### src/rtl/alu_writeback_pkg.sv
// Processor-wide writeback types: branch condition codes, the buffered
// result entry layout and the default datapath widths.
package alu_writeback_pkg;

    localparam int DATA_WIDTH     = 32;
    localparam int REG_ADDR_WIDTH = 5;

    typedef enum logic [1:0] {
        BR_NONE   = 2'd0,
        BR_ZERO   = 2'd1,
        BR_NEG    = 2'd2,
        BR_NONNEG = 2'd3
    } branch_cond_e;

    typedef struct packed {
        logic [DATA_WIDTH-1:0]     result;
        logic                      zero;
        logic                      negative;
        logic [REG_ADDR_WIDTH-1:0] rd;
        logic                      reg_write;
        branch_cond_e              branch_cond;
        logic [DATA_WIDTH-1:0]     branch_target;
    } wb_entry_t;

    // Evaluates a branch condition against a pair of flags.
    function automatic logic branch_hit(
        input branch_cond_e cond,
        input logic         zero,
        input logic         negative
    );
        logic hit;
        case (cond)
            BR_ZERO:   hit = zero;
            BR_NEG:    hit = negative;
            BR_NONNEG: hit = !negative;
            default:   hit = 1'b0;
        endcase
        return hit;
    endfunction

endpackage

### src/rtl/alu_writeback_wb_fifo.sv
// Circular buffer of writeback entries; pointers wrap at DEPTH (power of two)
// and flush takes priority over both push and pop.
module wb_fifo
    import alu_writeback_pkg::*;
#(
    parameter int DEPTH = 2
) (
    input  logic                   clock,
    input  logic                   reset_n,
    input  logic                   push,
    input  logic                   pop,
    input  logic                   flush,
    input  wb_entry_t              push_entry,
    output wb_entry_t              head_entry,
    output logic                   full,
    output logic                   empty,
    output logic [$clog2(DEPTH):0] count
);

    localparam int AW = $clog2(DEPTH);
    localparam int CW = $clog2(DEPTH) + 1;

    wb_entry_t         mem_q [DEPTH];
    wb_entry_t         mem_d [DEPTH];
    logic [AW-1:0]     wr_ptr_q, wr_ptr_d;
    logic [AW-1:0]     rd_ptr_q, rd_ptr_d;
    logic [CW-1:0]     count_q, count_d;
    logic              do_push;
    logic              do_pop;

    assign full       = (count_q == CW'(DEPTH));
    assign empty      = (count_q == '0);
    assign count      = count_q;
    assign head_entry = mem_q[rd_ptr_q];

    always_comb begin
        do_push  = push && !full && !flush;
        do_pop   = pop && !empty && !flush;
        mem_d    = mem_q;
        wr_ptr_d = wr_ptr_q;
        rd_ptr_d = rd_ptr_q;
        count_d  = count_q;

        if (do_push) begin
            mem_d[wr_ptr_q] = push_entry;
            wr_ptr_d        = wr_ptr_q + AW'(1);
        end
        if (do_pop) begin
            rd_ptr_d = rd_ptr_q + AW'(1);
        end

        case ({do_push, do_pop})
            2'b10:   count_d = count_q + CW'(1);
            2'b01:   count_d = count_q - CW'(1);
            default: count_d = count_q;
        endcase

        // Stored data is left in place on flush; only the bookkeeping resets.
        if (flush) begin
            wr_ptr_d = '0;
            rd_ptr_d = '0;
            count_d  = '0;
        end
    end

    always_ff @(posedge clock or negedge reset_n) begin
        if (!reset_n) begin
            mem_q    <= '{default: '0};
            wr_ptr_q <= '0;
            rd_ptr_q <= '0;
            count_q  <= '0;
        end else begin
            mem_q    <= mem_d;
            wr_ptr_q <= wr_ptr_d;
            rd_ptr_q <= rd_ptr_d;
            count_q  <= count_d;
        end
    end

endmodule

### src/rtl/alu_writeback.sv
// Writeback stage: buffers ALU results, drives the register-file write port,
// commits the architectural flags and resolves conditional branches.
module alu_writeback #(
    parameter int DEPTH          = 2,
    parameter int DATA_WIDTH     = alu_writeback_pkg::DATA_WIDTH,
    parameter int REG_ADDR_WIDTH = alu_writeback_pkg::REG_ADDR_WIDTH
) (
    input  logic                      clock,
    input  logic                      reset_n,
    input  logic                      in_valid,
    output logic                      in_ready,
    input  logic [DATA_WIDTH-1:0]     in_result,
    input  logic                      in_flag_zero,
    input  logic                      in_flag_negative,
    input  logic [REG_ADDR_WIDTH-1:0] in_rd,
    input  logic                      in_reg_write,
    input  logic [1:0]                in_branch_cond,
    input  logic [DATA_WIDTH-1:0]     in_branch_target,
    input  logic                      flush,
    output logic                      rf_write_valid,
    input  logic                      rf_write_ready,
    output logic [REG_ADDR_WIDTH-1:0] rf_write_addr,
    output logic [DATA_WIDTH-1:0]     rf_write_data,
    output logic                      flag_zero_q,
    output logic                      flag_negative_q,
    output logic                      branch_taken,
    output logic [DATA_WIDTH-1:0]     branch_target,
    output logic [$clog2(DEPTH):0]    occupancy
);

    import alu_writeback_pkg::*;

    wb_entry_t             push_entry;
    wb_entry_t             head;
    logic                  fifo_full;
    logic                  fifo_empty;
    logic                  push;
    logic                  commit;
    logic                  head_present;
    logic                  write_needed;

    logic                  flag_zero_d;
    logic                  flag_negative_d;
    logic                  branch_taken_q, branch_taken_d;
    logic [DATA_WIDTH-1:0] branch_target_q, branch_target_d;

    always_comb begin
        push_entry               = '0;
        push_entry.result        = in_result;
        push_entry.zero          = in_flag_zero;
        push_entry.negative      = in_flag_negative;
        push_entry.rd            = in_rd;
        push_entry.reg_write     = in_reg_write;
        push_entry.branch_cond   = branch_cond_e'(in_branch_cond);
        push_entry.branch_target = in_branch_target;
    end

    // in_ready looks only at stored state so a full buffer never accepts,
    // even when the head retires in the same cycle.
    assign in_ready = !fifo_full;
    assign push     = in_valid && in_ready;

    wb_fifo #(
        .DEPTH(DEPTH)
    ) u_fifo (
        .clock      (clock),
        .reset_n    (reset_n),
        .push       (push),
        .pop        (commit),
        .flush      (flush),
        .push_entry (push_entry),
        .head_entry (head),
        .full       (fifo_full),
        .empty      (fifo_empty),
        .count      (occupancy)
    );

    always_comb begin
        head_present   = !fifo_empty;
        write_needed   = head.reg_write && (head.rd != '0);
        rf_write_valid = head_present && write_needed && !flush;
        commit         = !flush && head_present && (!write_needed || rf_write_ready);
    end

    assign rf_write_addr = head.rd;
    assign rf_write_data = head.result;

    always_comb begin
        flag_zero_d     = flag_zero_q;
        flag_negative_d = flag_negative_q;
        branch_taken_d  = 1'b0;
        branch_target_d = branch_target_q;

        if (commit) begin
            flag_zero_d     = head.zero;
            flag_negative_d = head.negative;
            branch_taken_d  = branch_hit(head.branch_cond, head.zero, head.negative);
            if (branch_taken_d) begin
                branch_target_d = head.branch_target;
            end
        end
    end

    always_ff @(posedge clock or negedge reset_n) begin
        if (!reset_n) begin
            flag_zero_q     <= 1'b0;
            flag_negative_q <= 1'b0;
            branch_taken_q  <= 1'b0;
            branch_target_q <= '0;
        end else begin
            flag_zero_q     <= flag_zero_d;
            flag_negative_q <= flag_negative_d;
            branch_taken_q  <= branch_taken_d;
            branch_target_q <= branch_target_d;
        end
    end

    assign branch_taken  = branch_taken_q;
    assign branch_target = branch_target_q;

endmodule

### config.mk
export PLATFORM = asap7
export DESIGN_NAME = alu_writeback
export DESIGN_NICKNAME = d
export VERILOG_FILES = /design/src/rtl/alu_writeback_pkg.sv /design/src/rtl/alu_writeback_wb_fifo.sv /design/src/rtl/alu_writeback.sv
export SDC_FILE = /design/constraint.sdc
export NUM_CORES = 1
export LEC_CHECK = 0
export ABC_AREA = 0
export BUFFER_PORTS_ARGS = -buffer_cell BUFx2_ASAP7_75t_R
export CAP_MARGIN = 20
export CORE_AREA = 2 2 17.7 17.9
export CORNER = WC
export DETAILED_ROUTE_END_ITERATION = 8
export DIE_AREA = 0 0 19.7 19.9
export PLACE_DENSITY = 0.81
export SYNTH_ARGS = -nofsm -noshare
export SYNTH_HDL_FRONTEND = slang
export SYNTH_HIERARCHICAL = 1
export SYNTH_MINIMUM_KEEP_SIZE = 0
export SYNTH_SLANG_ARGS = --single-unit
### constraint.sdc
# times in ps, capacitances in fF
create_clock -name clock -period 720 [get_ports clock]
set_clock_uncertainty 5 [all_clocks]
set_input_delay 36 -clock clock [delete_from_list [all_inputs] [get_ports clock]]
set_output_delay 36 -clock clock [all_outputs]
set_load 2 [all_outputs]
==> impl_metrics.json, run 1 <==
{
  "status": "completed",
  "drt-pass1-iter-count": 4,
  "end_kind": "flip-flop",
  "seqPwrFrac_pct": 40.7,
  "clkPwrFrac_pct": 18.7,
  "die_area_um2": 392,
  "cts.clk_slew.worst_paths_ps": 27,
  "die_width_um": 19.7,
  "clockBufferDepth": 2,
  "hold_viol": 0,
  "final_cell_mix": "389 x BUFx2, 187 x DFFASRHQNx1, 187 x TIEHIx1",
  "finalSetupViolCount": 0,
  "cp_max_fo": 94,
  "start_util_pct": 57.7,
  "path_class": "reg -> reg",
  "grt_pass1_wl_um": 5080,
  "min_period_over_period_pct": 90.7,
  "syn2layout_area_growth_pct": 27.7,
  "ys_ff_latch": 187,
  "p_int_uw": 687,
  "final_area_um2": 180,
  "synth_cells": 934,
  "cts_tree": "built",
  "fin_setup_tns_ps": 0,
  "clk_latency_ps": 125,
  "power_leakage_uw": 1.67,
  "maxCapViolCount": 0,
  "synth_compound_area_share_pct": 29.4,
  "drt-vias-per-instance": 6.81,
  "final_common_cell": "BUFx2",
  "m2_length_um": 1020,
  "std_cell_rows": 58,
  "htree_levels": 4,
  "clockRootBuffer": "BUFx4",
  "timing.hold.ws_ps": 4.95,
  "grt_pass1_vias": 10100,
  "power_frac_comb_pct": 40.6,
  "p_sw_share_pct": 34.2,
  "critical_path_required_ps": 830,
  "worst_pin_slew_ps": 311,
  "io_pins": 155,
  "dpl_worst_slack_ps": 111,
  "totalWireLength_um": 3180,
  "drtIter0Drc": 364,
  "core_um2": 244,
  "track_usage_pct": 9.79,
  "die_h_um": 19.9,
  "antenna_cells": 0,
  "ys_warn_count": 33,
  "fill_cells": 1201,
  "power.switching_uw": 358,
  "synth_comb_area_leader": "compound AO/OA/AOI/OAI gates",
  "ir_drop_mv": 2.57,
  "postLayoutCoreUtil_pct": 73.7,
  "wl_m3_um": 1630,
  "netlist_area_um2": 141,
  "yosysSeqAreaShare_pct": 50.2,
  "cp.arrival_ps": 763,
  "rsz0062_at_grt": "no",
  "vias": 10800,
  "synth_cell_types": 27,
  "worst_slew_margin_rel_pct": 2.67,
  "finalWorstSetupSlack_ps": 67.0,
  "start_kind": "flip-flop",
  "nNetsFinal": 1537,
  "hold_class": "in -> async",
  "syn_avg_cell_area_um2": 0.151,
  "wl_m4_um": 406,
  "placed_area_um2": 158,
  "gp_congestion": 0.553,
  "power_density_mw_per_mm2": 5810,
  "port_buffers": 154,
  "grt_max_degree": 95,
  "synthXorXnorAreaFrac_pct": 0.341,
  "cts_sinks": 187,
  "layout-drive-gt1-share_pct": 44.2,
  "drc": 0,
  "hpwl_um": 1900,
  "numCtsBuffers": 17,
  "grt.overflow.total": 0,
  "synth_adder_area_share_pct": 0,
  "fin_crit_ps": 653,
  "antenna_left": 0,
  "synthSimpleGateAreaFrac_pct": 10.5,
  "finalMaxSlewViolations": 0,
  "wl_per_cell_um": 2.00,
  "fmax_ghz": 1.53
}
==> kinds of logic (layout without fill, tap and decap cells) <==
family,Yosys count,count (layout)
XOR/XNOR,3,3
other,2,187
buffers and inverters,202,554
AND/OR/NAND/NOR,169,169
AO/OA/AOI/OAI,371,371
flip-flops,187,187
==> synth_stat cells (all sizes together) <==
| cell | instances | area, um^2 |
|---|---|---|
| OR5 | 1 | 0.117 |
| OA21 | 77 | 7.86 |
| XNOR2 | 1 | 0.160 |
| NAND2 | 78 | 6.82 |
| XOR2 | 2 | 0.321 |
| TIEHI | 2 | 0.0875 |
| INV | 121 | 5.32 |
| OR2 | 2 | 0.175 |
| AOI21 | 106 | 12.4 |
| DFFASRHQN | 187 | 70.9 |
| BUF | 81 | 8.00 |
| AO21 | 152 | 15.0 |
| OR3 | 2 | 0.175 |
| AOI211 | 32 | 5.60 |
| OA211 | 3 | 0.350 |
| AND3 | 76 | 6.65 |
| NOR2 | 2 | 0.175 |
| AO31 | 1 | 0.233 |
| AND2 | 8 | 0.758 |
==> repair_timing <==
| action | 4_1_cts | 5_1_grt |
|---|---|---|
| hold buffers | 229 | 0 |
| endpoints found under the hold margin | 231 | 0 |
| setup buffers | 0 | 0 |
==> power groups by stage <==
stage                     combinational [uW]  sequential (uW)  clock, uW
after floorplan                          306              424          0
after global placement                   376              430          0
after detailed placement                 381              432          0
after CTS                                424              426        196
after global routing                     448              432        204
final                                    425              426        195
==> final cells by class <==
cell class                      count  area, um^2  share of cell area, %
Clock inverter                     11        1.66                  0.922
Timing Repair Buffer              401        29.9                   16.6
Clock buffer                       21        4.02                   2.23
Sequential cell                   187        70.9                   39.3
Inverter                          121        5.35                   2.97
Multi-Input combinational cell    543        56.8                   31.5
Tie cell                          187        8.18                   4.54
Tap cell                          116        3.38                   1.88
==> state kept, by name (all words and copies together) (netlist names) <==
signal	cells
branch_target	32
u_fifo/wr_ptr_q	1
u_fifo/count	2
branch_taken	1
u_fifo/mem_q	148
flag_negative_q	1
flag_zero_q	1
u_fifo/rd_ptr_q	1
==> worst max-delay path, cell delays in order (launching register included) <==
cell	delay, ps
DFFASRHQNx1	112
INVx1	37
AND2x2	42
INVx1	17
AND2x2	44
OA211x2	93
BUFx6f	95
AOI21x1	44
AO21x2	48
BUFx2	31
==> per-stage QoR <==
stage                     instances  total power, uW
after floorplan                1119              729
after global placement         1326              806
after detailed placement       1326              812
after CTS                      1587             1050
after global routing           1587             1080
final                          1587             1050
==> path summary, 6_finish.rpt <==
kind,start,endpoint,slack [ps],cells after the start
max in group asynchronous,reset_n,u_fifo/mem_q[102],626,4
worst max-delay path,u_fifo/count[1],u_fifo/mem_q[141],67,9
worst min register to register,branch_target[5],branch_target[5],79,1
min in group clock,in_branch_target[18],u_fifo/mem_q[18],8,5
worst min-delay path,reset_n,branch_taken,5,4
worst max register to register,u_fifo/count[1],u_fifo/mem_q[141],67,9
==> layer usage <==
metal / global-route usage (%) / share of wire [%]
M7: 0 / 0
M6: 0 / 0
M5: 2.56 / 3.8
M4: 3.34 / 13
M3: 20.7 / 51
M2: 21.2 / 32
Note: power is estimated with default switching activity, not from simulation.
==> run 2, diff against run 1 <==
--- a/config.mk
+++ b/config.mk
@@ -13,6 +13,7 @@
 export DETAILED_ROUTE_END_ITERATION = 8
 export DIE_AREA = 0 0 19.7 19.9
 export PLACE_DENSITY = 0.81
+export RECOVER_POWER = 100
 export SYNTH_ARGS = -nofsm -noshare
 export SYNTH_HDL_FRONTEND = slang
 export SYNTH_HIERARCHICAL = 1
==> constraint.sdc (replaced) <==
# times in ps, capacitances in fF
create_clock -name clock -period 675 [get_ports clock]
set_clock_uncertainty 5 [all_clocks]
set_input_delay 33.75 -clock clock [delete_from_list [all_inputs] [get_ports clock]]
set_output_delay 33.75 -clock clock [all_outputs]
set_load 2 [all_outputs]
==> run 2 against run 1 <==
  * The flow now finishes with violations (max-slew violations)
  * Routed wire length decreased by 0.79%
  * Final area increased by 0.36%
  * Global-route usage decreased by 0.12 points
  * Clock power increased by 6%
  * Utilization increased by 0.27 points
  * Flip-flop and latch count unchanged
  * Register-to-register slack got worse by 9 ps
  * Combinational power increased by 6.8%
  * Power increased by 6.7%
  * Non-clock buffer count increased by 10
  * Critical path type unchanged
  * Largest power group unchanged
==> impl_metrics.json, run 2 (synthesis results as in run 1) <==
{
  "status": "finished with violations",
  "violations": "max-slew violations",
  "layout-drive-gt1-share_pct": 44.4,
  "finalSetupViolCount": 0,
  "postLayoutCoreUtil_pct": 74.0,
  "fill_cells": 1126,
  "antenna_left": 0,
  "final_cell_mix": "400 x BUFx2, 187 x DFFASRHQNx1, 187 x TIEHIx1",
  "final_common_cell": "BUFx2",
  "drc": 0,
  "grt_pass1_wl_um": 5050,
  "worst_slew_margin_rel_pct": -88.8,
  "drtIter0Drc": 240,
  "cts_tree": "built",
  "end_kind": "flip-flop",
  "wl_per_cell_um": 1.97,
  "fmax_ghz": 1.62,
  "power_leakage_uw": 1.68,
  "cp_max_fo": 84,
  "die_width_um": 19.7,
  "power_density_mw_per_mm2": 6170,
  "gp_congestion": 0.543,
  "critical_path_required_ps": 764,
  "grt_max_degree": 88,
  "largest_reg_flops": 148,
  "std_cell_rows": 58,
  "hpwl_um": 1870,
  "worst_pin_slew_ps": 604,
  "cts_sinks": 187,
  "ir_drop_mv": 2.46,
  "numCtsBuffers": 17,
  "grt.overflow.total": 0,
  "finalWorstSetupSlack_ps": 58.1,
  "antenna_cells": 0,
  "clockRootBuffer": "BUFx4",
  "fin_crit_ps": 617,
  "p_total_uw": 1120,
  "dpl_worst_slack_ps": 107,
  "htree_levels": 4,
  "hold_viol": 0,
  "die_h_um": 19.9,
  "fin_setup_tns_ps": 0,
  "totalWireLength_um": 3150,
  "finalMaxSlewViolations": 161,
  "maxCapViolCount": 0,
  "start_util_pct": 57.7,
  "io_pins": 155,
  "largest_register": "u_fifo/mem_q",
  "drt-vias-per-instance": 6.73,
  "syn2layout_area_growth_pct": 28.2,
  "cts.clk_slew.worst_paths_ps": 28,
  "core_um2": 244,
  "die_area_um2": 392,
  "clk_latency_ps": 126,
  "grt_pass1_vias": 10100,
  "start_kind": "flip-flop",
  "hold_class": "in -> reg",
  "vias": 10800,
  "clockBufferDepth": 2,
  "path_class": "reg -> reg",
  "min_period_over_period_pct": 91.4,
  "nNetsFinal": 1547,
  "port_buffers": 154,
  "drt-pass1-iter-count": 4,
  "rsz0062_at_grt": "no",
  "cp.arrival_ps": 705,
  "track_usage_pct": 9.68
}
run 2: cell count changes in the layout (fill, tap and decap cells not counted), moves of 3 or more:
cell and change:
BUFx2 +11, CKINVDCx5p33 +3, INVx4 -4, INVx5 +4
run 2: power by group:
part,internal (uW),switching [uW]
sequential,393,62.3
combinational,235,217
clock,102,106
run 2: worst max-delay path, stage by stage (launching register included):
cell and delay, ps:
DFFASRHQNx1 119, INVx1 41, AND2x2 38, INVx1 15, AND2x2 43, OA211x2 69
BUFx5 75, AOI21x1 46, AO21x2 38, BUFx2 28
run 2: worst paths after layout:
kind	from	end	slack, ps	cells past startpoint
max	u_fifo/count[1]	u_fifo/mem_q[143]	58	9
min	in_result[24]	u_fifo/mem_q[66]	7	5
max reg2reg	u_fifo/count[1]	u_fifo/mem_q[143]	58	9
min in group asynchronous	reset_n	u_fifo/mem_q[98]	51	5
min reg2reg	branch_target[17]	branch_target[17]	78	1
max in group asynchronous	reset_n	u_fifo/mem_q[33]	368	5
run 2: final cells by class:
type / count / area, um^2 / area share (%)
clock inverters: 13 / 2.11 / 1.17
clock buffers: 19 / 3.75 / 2.07
repair buffers: 411 / 30.4 / 16.8
inverters: 121 / 5.32 / 2.94
tie cells: 187 / 8.18 / 4.52
flip-flops and latches: 187 / 70.9 / 39.2
well taps: 116 / 3.38 / 1.87
multi-input cells: 543 / 56.8 / 31.4
run 2: timing repair:
| item | CTS | global route |
|---|---|---|
| hold endpoints to repair | 224 | 17 |
| setup buffers | 0 | 0 |
| hold buffers | 229 | 11 |
run 2: per-layer routing:
layer	global-route usage, %	vias up	routed length (um)
M5	2.62	0	125
M6	0	0	0
M7	0	-	0
M3	20.3	809	1590
M1	-	3978	-
M4	3.26	117	411
M2	21.1	5851	1030
run 2: stage by stage:
step                hold slack, ps  cell area (um^2)  cells
floorplan                    0.502               149   1119
global placement              56.1               158   1325
detailed placement            57.3               158   1325
CTS                          0.528               180   1586
global route                 0.510               181   1597
finish                        6.55               181   1597
==> run 3, diff against run 2 <==
--- a/config.mk
+++ b/config.mk
@@ -8,14 +8,12 @@
 export ABC_AREA = 0
 export BUFFER_PORTS_ARGS = -buffer_cell BUFx2_ASAP7_75t_R
 export CAP_MARGIN = 20
-export CORE_AREA = 2 2 17.7 17.9
+export CORE_AREA = 2 2 13.7 22.6
 export CORNER = WC
 export DETAILED_ROUTE_END_ITERATION = 8
-export DIE_AREA = 0 0 19.7 19.9
+export DIE_AREA = 0 0 15.7 24.6
 export PLACE_DENSITY = 0.81
 export RECOVER_POWER = 100
 export SYNTH_ARGS = -nofsm -noshare
 export SYNTH_HDL_FRONTEND = slang
-export SYNTH_HIERARCHICAL = 1
-export SYNTH_MINIMUM_KEEP_SIZE = 0
 export SYNTH_SLANG_ARGS = --single-unit
==> run 3 against run 2 <==
  * The flow still finishes with violations (max-slew violations)
  * Combinational power shrank 15%
  * Sequential power fell by 13%
  * Worst setup slack got worse by 20 ps
  * Area after synthesis is 3.4% lower
  * Power shrank 13%
==> impl_metrics.json, run 3 <==
{
  "status": "finished with violations",
  "violations": "max-slew violations",
  "holdBufCountCts": 265,
  "nNetsFinal": 1543,
  "yosys.area.top_type": "DFFASRHQNx1",
  "reg2reg_to": "branch_target[27]",
  "wl_m4_um": 353,
  "crit_start": "u_fifo.rd_ptr_q",
  "die_h_um": 24.6,
  "p_sw_share_pct": 32.8,
  "numCtsBuffers": 17,
  "hp-start": "in_result[13]",
  "finalSetupViolCount": 0,
  "worst_slew_margin_rel_pct": -78.7,
  "power_density_mw_per_mm2": 5550,
  "cp.arrival_ps": 599,
  "track_usage_pct": 9.61,
  "p_int_uw": 654,
  "finalMaxSlewViolations": 244,
  "die_width_um": 15.7,
  "rsz0062_at_grt": "no",
  "hold-path-endpoint": "u_fifo.mem_q[55]",
  "start_util_pct": 58.0,
  "grt_max_degree": 80,
  "cts_tree": "built",
  "dpl_worst_slack_ps": 138,
  "wl_per_cell_um": 1.88,
  "clockBufferDepth": 2,
  "synthArstFlopShare_pct": 100,
  "path_class": "reg -> out",
  "drc": 0,
  "yosys-top-cells-area": "DFFASRHQNx1 52%, AO21x1 12%, NOR2x1 7.2%",
  "cts.clk_slew.worst_paths_ps": 25,
  "end_kind": "primary output",
  "antenna_left": 0,
  "largest_register": "u_fifo.mem_q",
  "yosysMostFrequentCell": "DFFASRHQNx1",
  "grt_pass1_wl_um": 4860,
  "r2r_cells": 7,
  "start_kind": "flip-flop",
  "grt_pass1_vias": 9678,
  "hold_viol": 0,
  "largest_reg_flops": 148,
  "htree_levels": 4,
  "ir_drop_mv": 1.93,
  "drt-vias-per-instance": 6.29,
  "synth_common_cells": "187 x DFFASRHQNx1, 184 x AO21x1, 113 x NOR2x1",
  "cp_max_fo": 31,
  "drtIter0Drc": 288,
  "syn2layout_area_growth_pct": 28.8,
  "critical_path_required_ps": 636,
  "r2r_setup_slack_ps": 52,
  "fmax_ghz": 1.57,
  "core_um2": 235,
  "clkPwrFrac_pct": 19.9,
  "cts_setup_buffers": 0,
  "ys_warn_count": 1,
  "fill_cells": 1142,
  "fin_crit_ps": 637,
  "syn_avg_cell_area_um2": 0.149,
  "maxCapViolCount": 0,
  "seqPwrFrac_pct": 40.7,
  "m2_length_um": 1010,
  "final_common_cell": "BUFx2",
  "grt.overflow.total": 0,
  "synth_cells": 918,
  "synth_cell_types": 29,
  "min_period_over_period_pct": 94.4,
  "final_cell_mix": "442 x BUFx2, 187 x DFFASRHQNx1, 187 x TIEHIx1",
  "wl_m3_um": 1570,
  "worst_pin_slew_ps": 572,
  "highest_layer": "M5",
  "power_leakage_uw": 1.61,
  "die_area_um2": 386,
  "hold-path-cell-count": 5,
  "power.switching_uw": 320,
  "finalWorstSetupSlack_ps": 37.6,
  "yosysSeqAreaShare_pct": 52.0,
  "synth_top_area_share_pct": 52.0,
  "std_cell_rows": 75,
  "clk_latency_ps": 127,
  "antenna_cells": 0,
  "port_buffers": 154,
  "drt-pass1-iter-count": 6,
  "power_frac_comb_pct": 39.4,
  "fin_setup_tns_ps": 0,
  "layout-drive-gt1-share_pct": 40.8,
  "hpwl_um": 1960,
  "gp_congestion": 0.577,
  "r2r-start": "u_fifo.rd_ptr_q",
  "hold_class": "in -> reg",
  "vias": 10200,
  "cts_sinks": 187,
  "io_pins": 155,
  "clockRootBuffer": "BUFx4",
  "netlist_area_um2": 136,
  "ys.flop_type": "DFFASRHQNx1",
  "ys_ff_latch": 187,
  "totalWireLength_um": 3050
}
[run 3: cell types whose count changed after synthesis, sizes merged, moves of 36 or more]
cell and change:
INV -41, AND3 -76, OA21 -36, NOR2 +111, AND2 +74, AOI21 -103
[run 3: how the worst max path moves through the flow]
| stage | slack [ps] | end |
|---|---|---|
| after floorplan | 224 | rf_write_data[15] |
| after global placement | 146 | branch_target[26] |
| after detailed placement | 138 | branch_target[7] |
| after CTS | 34 | rf_write_valid |
| after global routing | 10 | rf_write_valid |
| final | 38 | rf_write_valid |
[run 3: kinds of logic (layout without fill, tap and decap cells)]
logic type / count (synthesis) / in the layout / share of synthesized area (%)
buf+inv: 182 / 551 / 10.3
compound gates: 270 / 270 / 19.6
flops: 187 / 187 / 52.0
other cells: 1 / 187 / 0.0321
simple gates: 277 / 277 / 17.9
xor+xnor: 1 / 1 / 0.118
[run 3: layout make-up]
cell class	count	area, um^2	area share (%)
Sequential cell	187	70.9	40.4
Multi-Input combinational cell	548	51.3	29.2
Timing Repair Buffer	443	32.6	18.5
Tie cell	187	8.18	4.66
Clock buffer	27	4.67	2.66
Tap cell	150	4.37	2.49
Inverter	80	3.53	2.01
Clock inverter	1	0.0729	0.0415
[run 3: routing by layer]
layer  track usage [%]  vias to the layer above
M5                3.12                        0
M3                20.4                      748
M6                   0                        0
M1                   -                     3837
M2                19.8                     5518
M7                   0                        -
M4                3.49                      106
[run 3: through the flow]
stage	area, um^2	hold slack (ps)	power, uW	instances	utilization, %
floorplan	144	0.502	687	1104	-
global placement	152	61.3	737	1327	64.5
detailed placement	152	61.9	741	1327	64.5
CTS	176	3.60	974	1620	74.8
global route	176	0.144	1010	1623	74.7
finish	176	9.30	975	1623	74.7
[run 3: critical path, stage by stage, from the launching register on]
cell	delay, ps
DFFASRHQNx1	111
BUFx3	63
INVx3	35
BUFx2	92
AND2x2	59
OR4x1	59
INVx1	15
BUFx2	32
[run 3: power groups by stage]
stage	Sequential, uW	Combinational (uW)	Clock (uW)
after floorplan	392	295	0
after global placement	399	338	0
after detailed placement	401	341	0
after CTS	396	383	195
after global routing	402	406	203
final	397	384	194
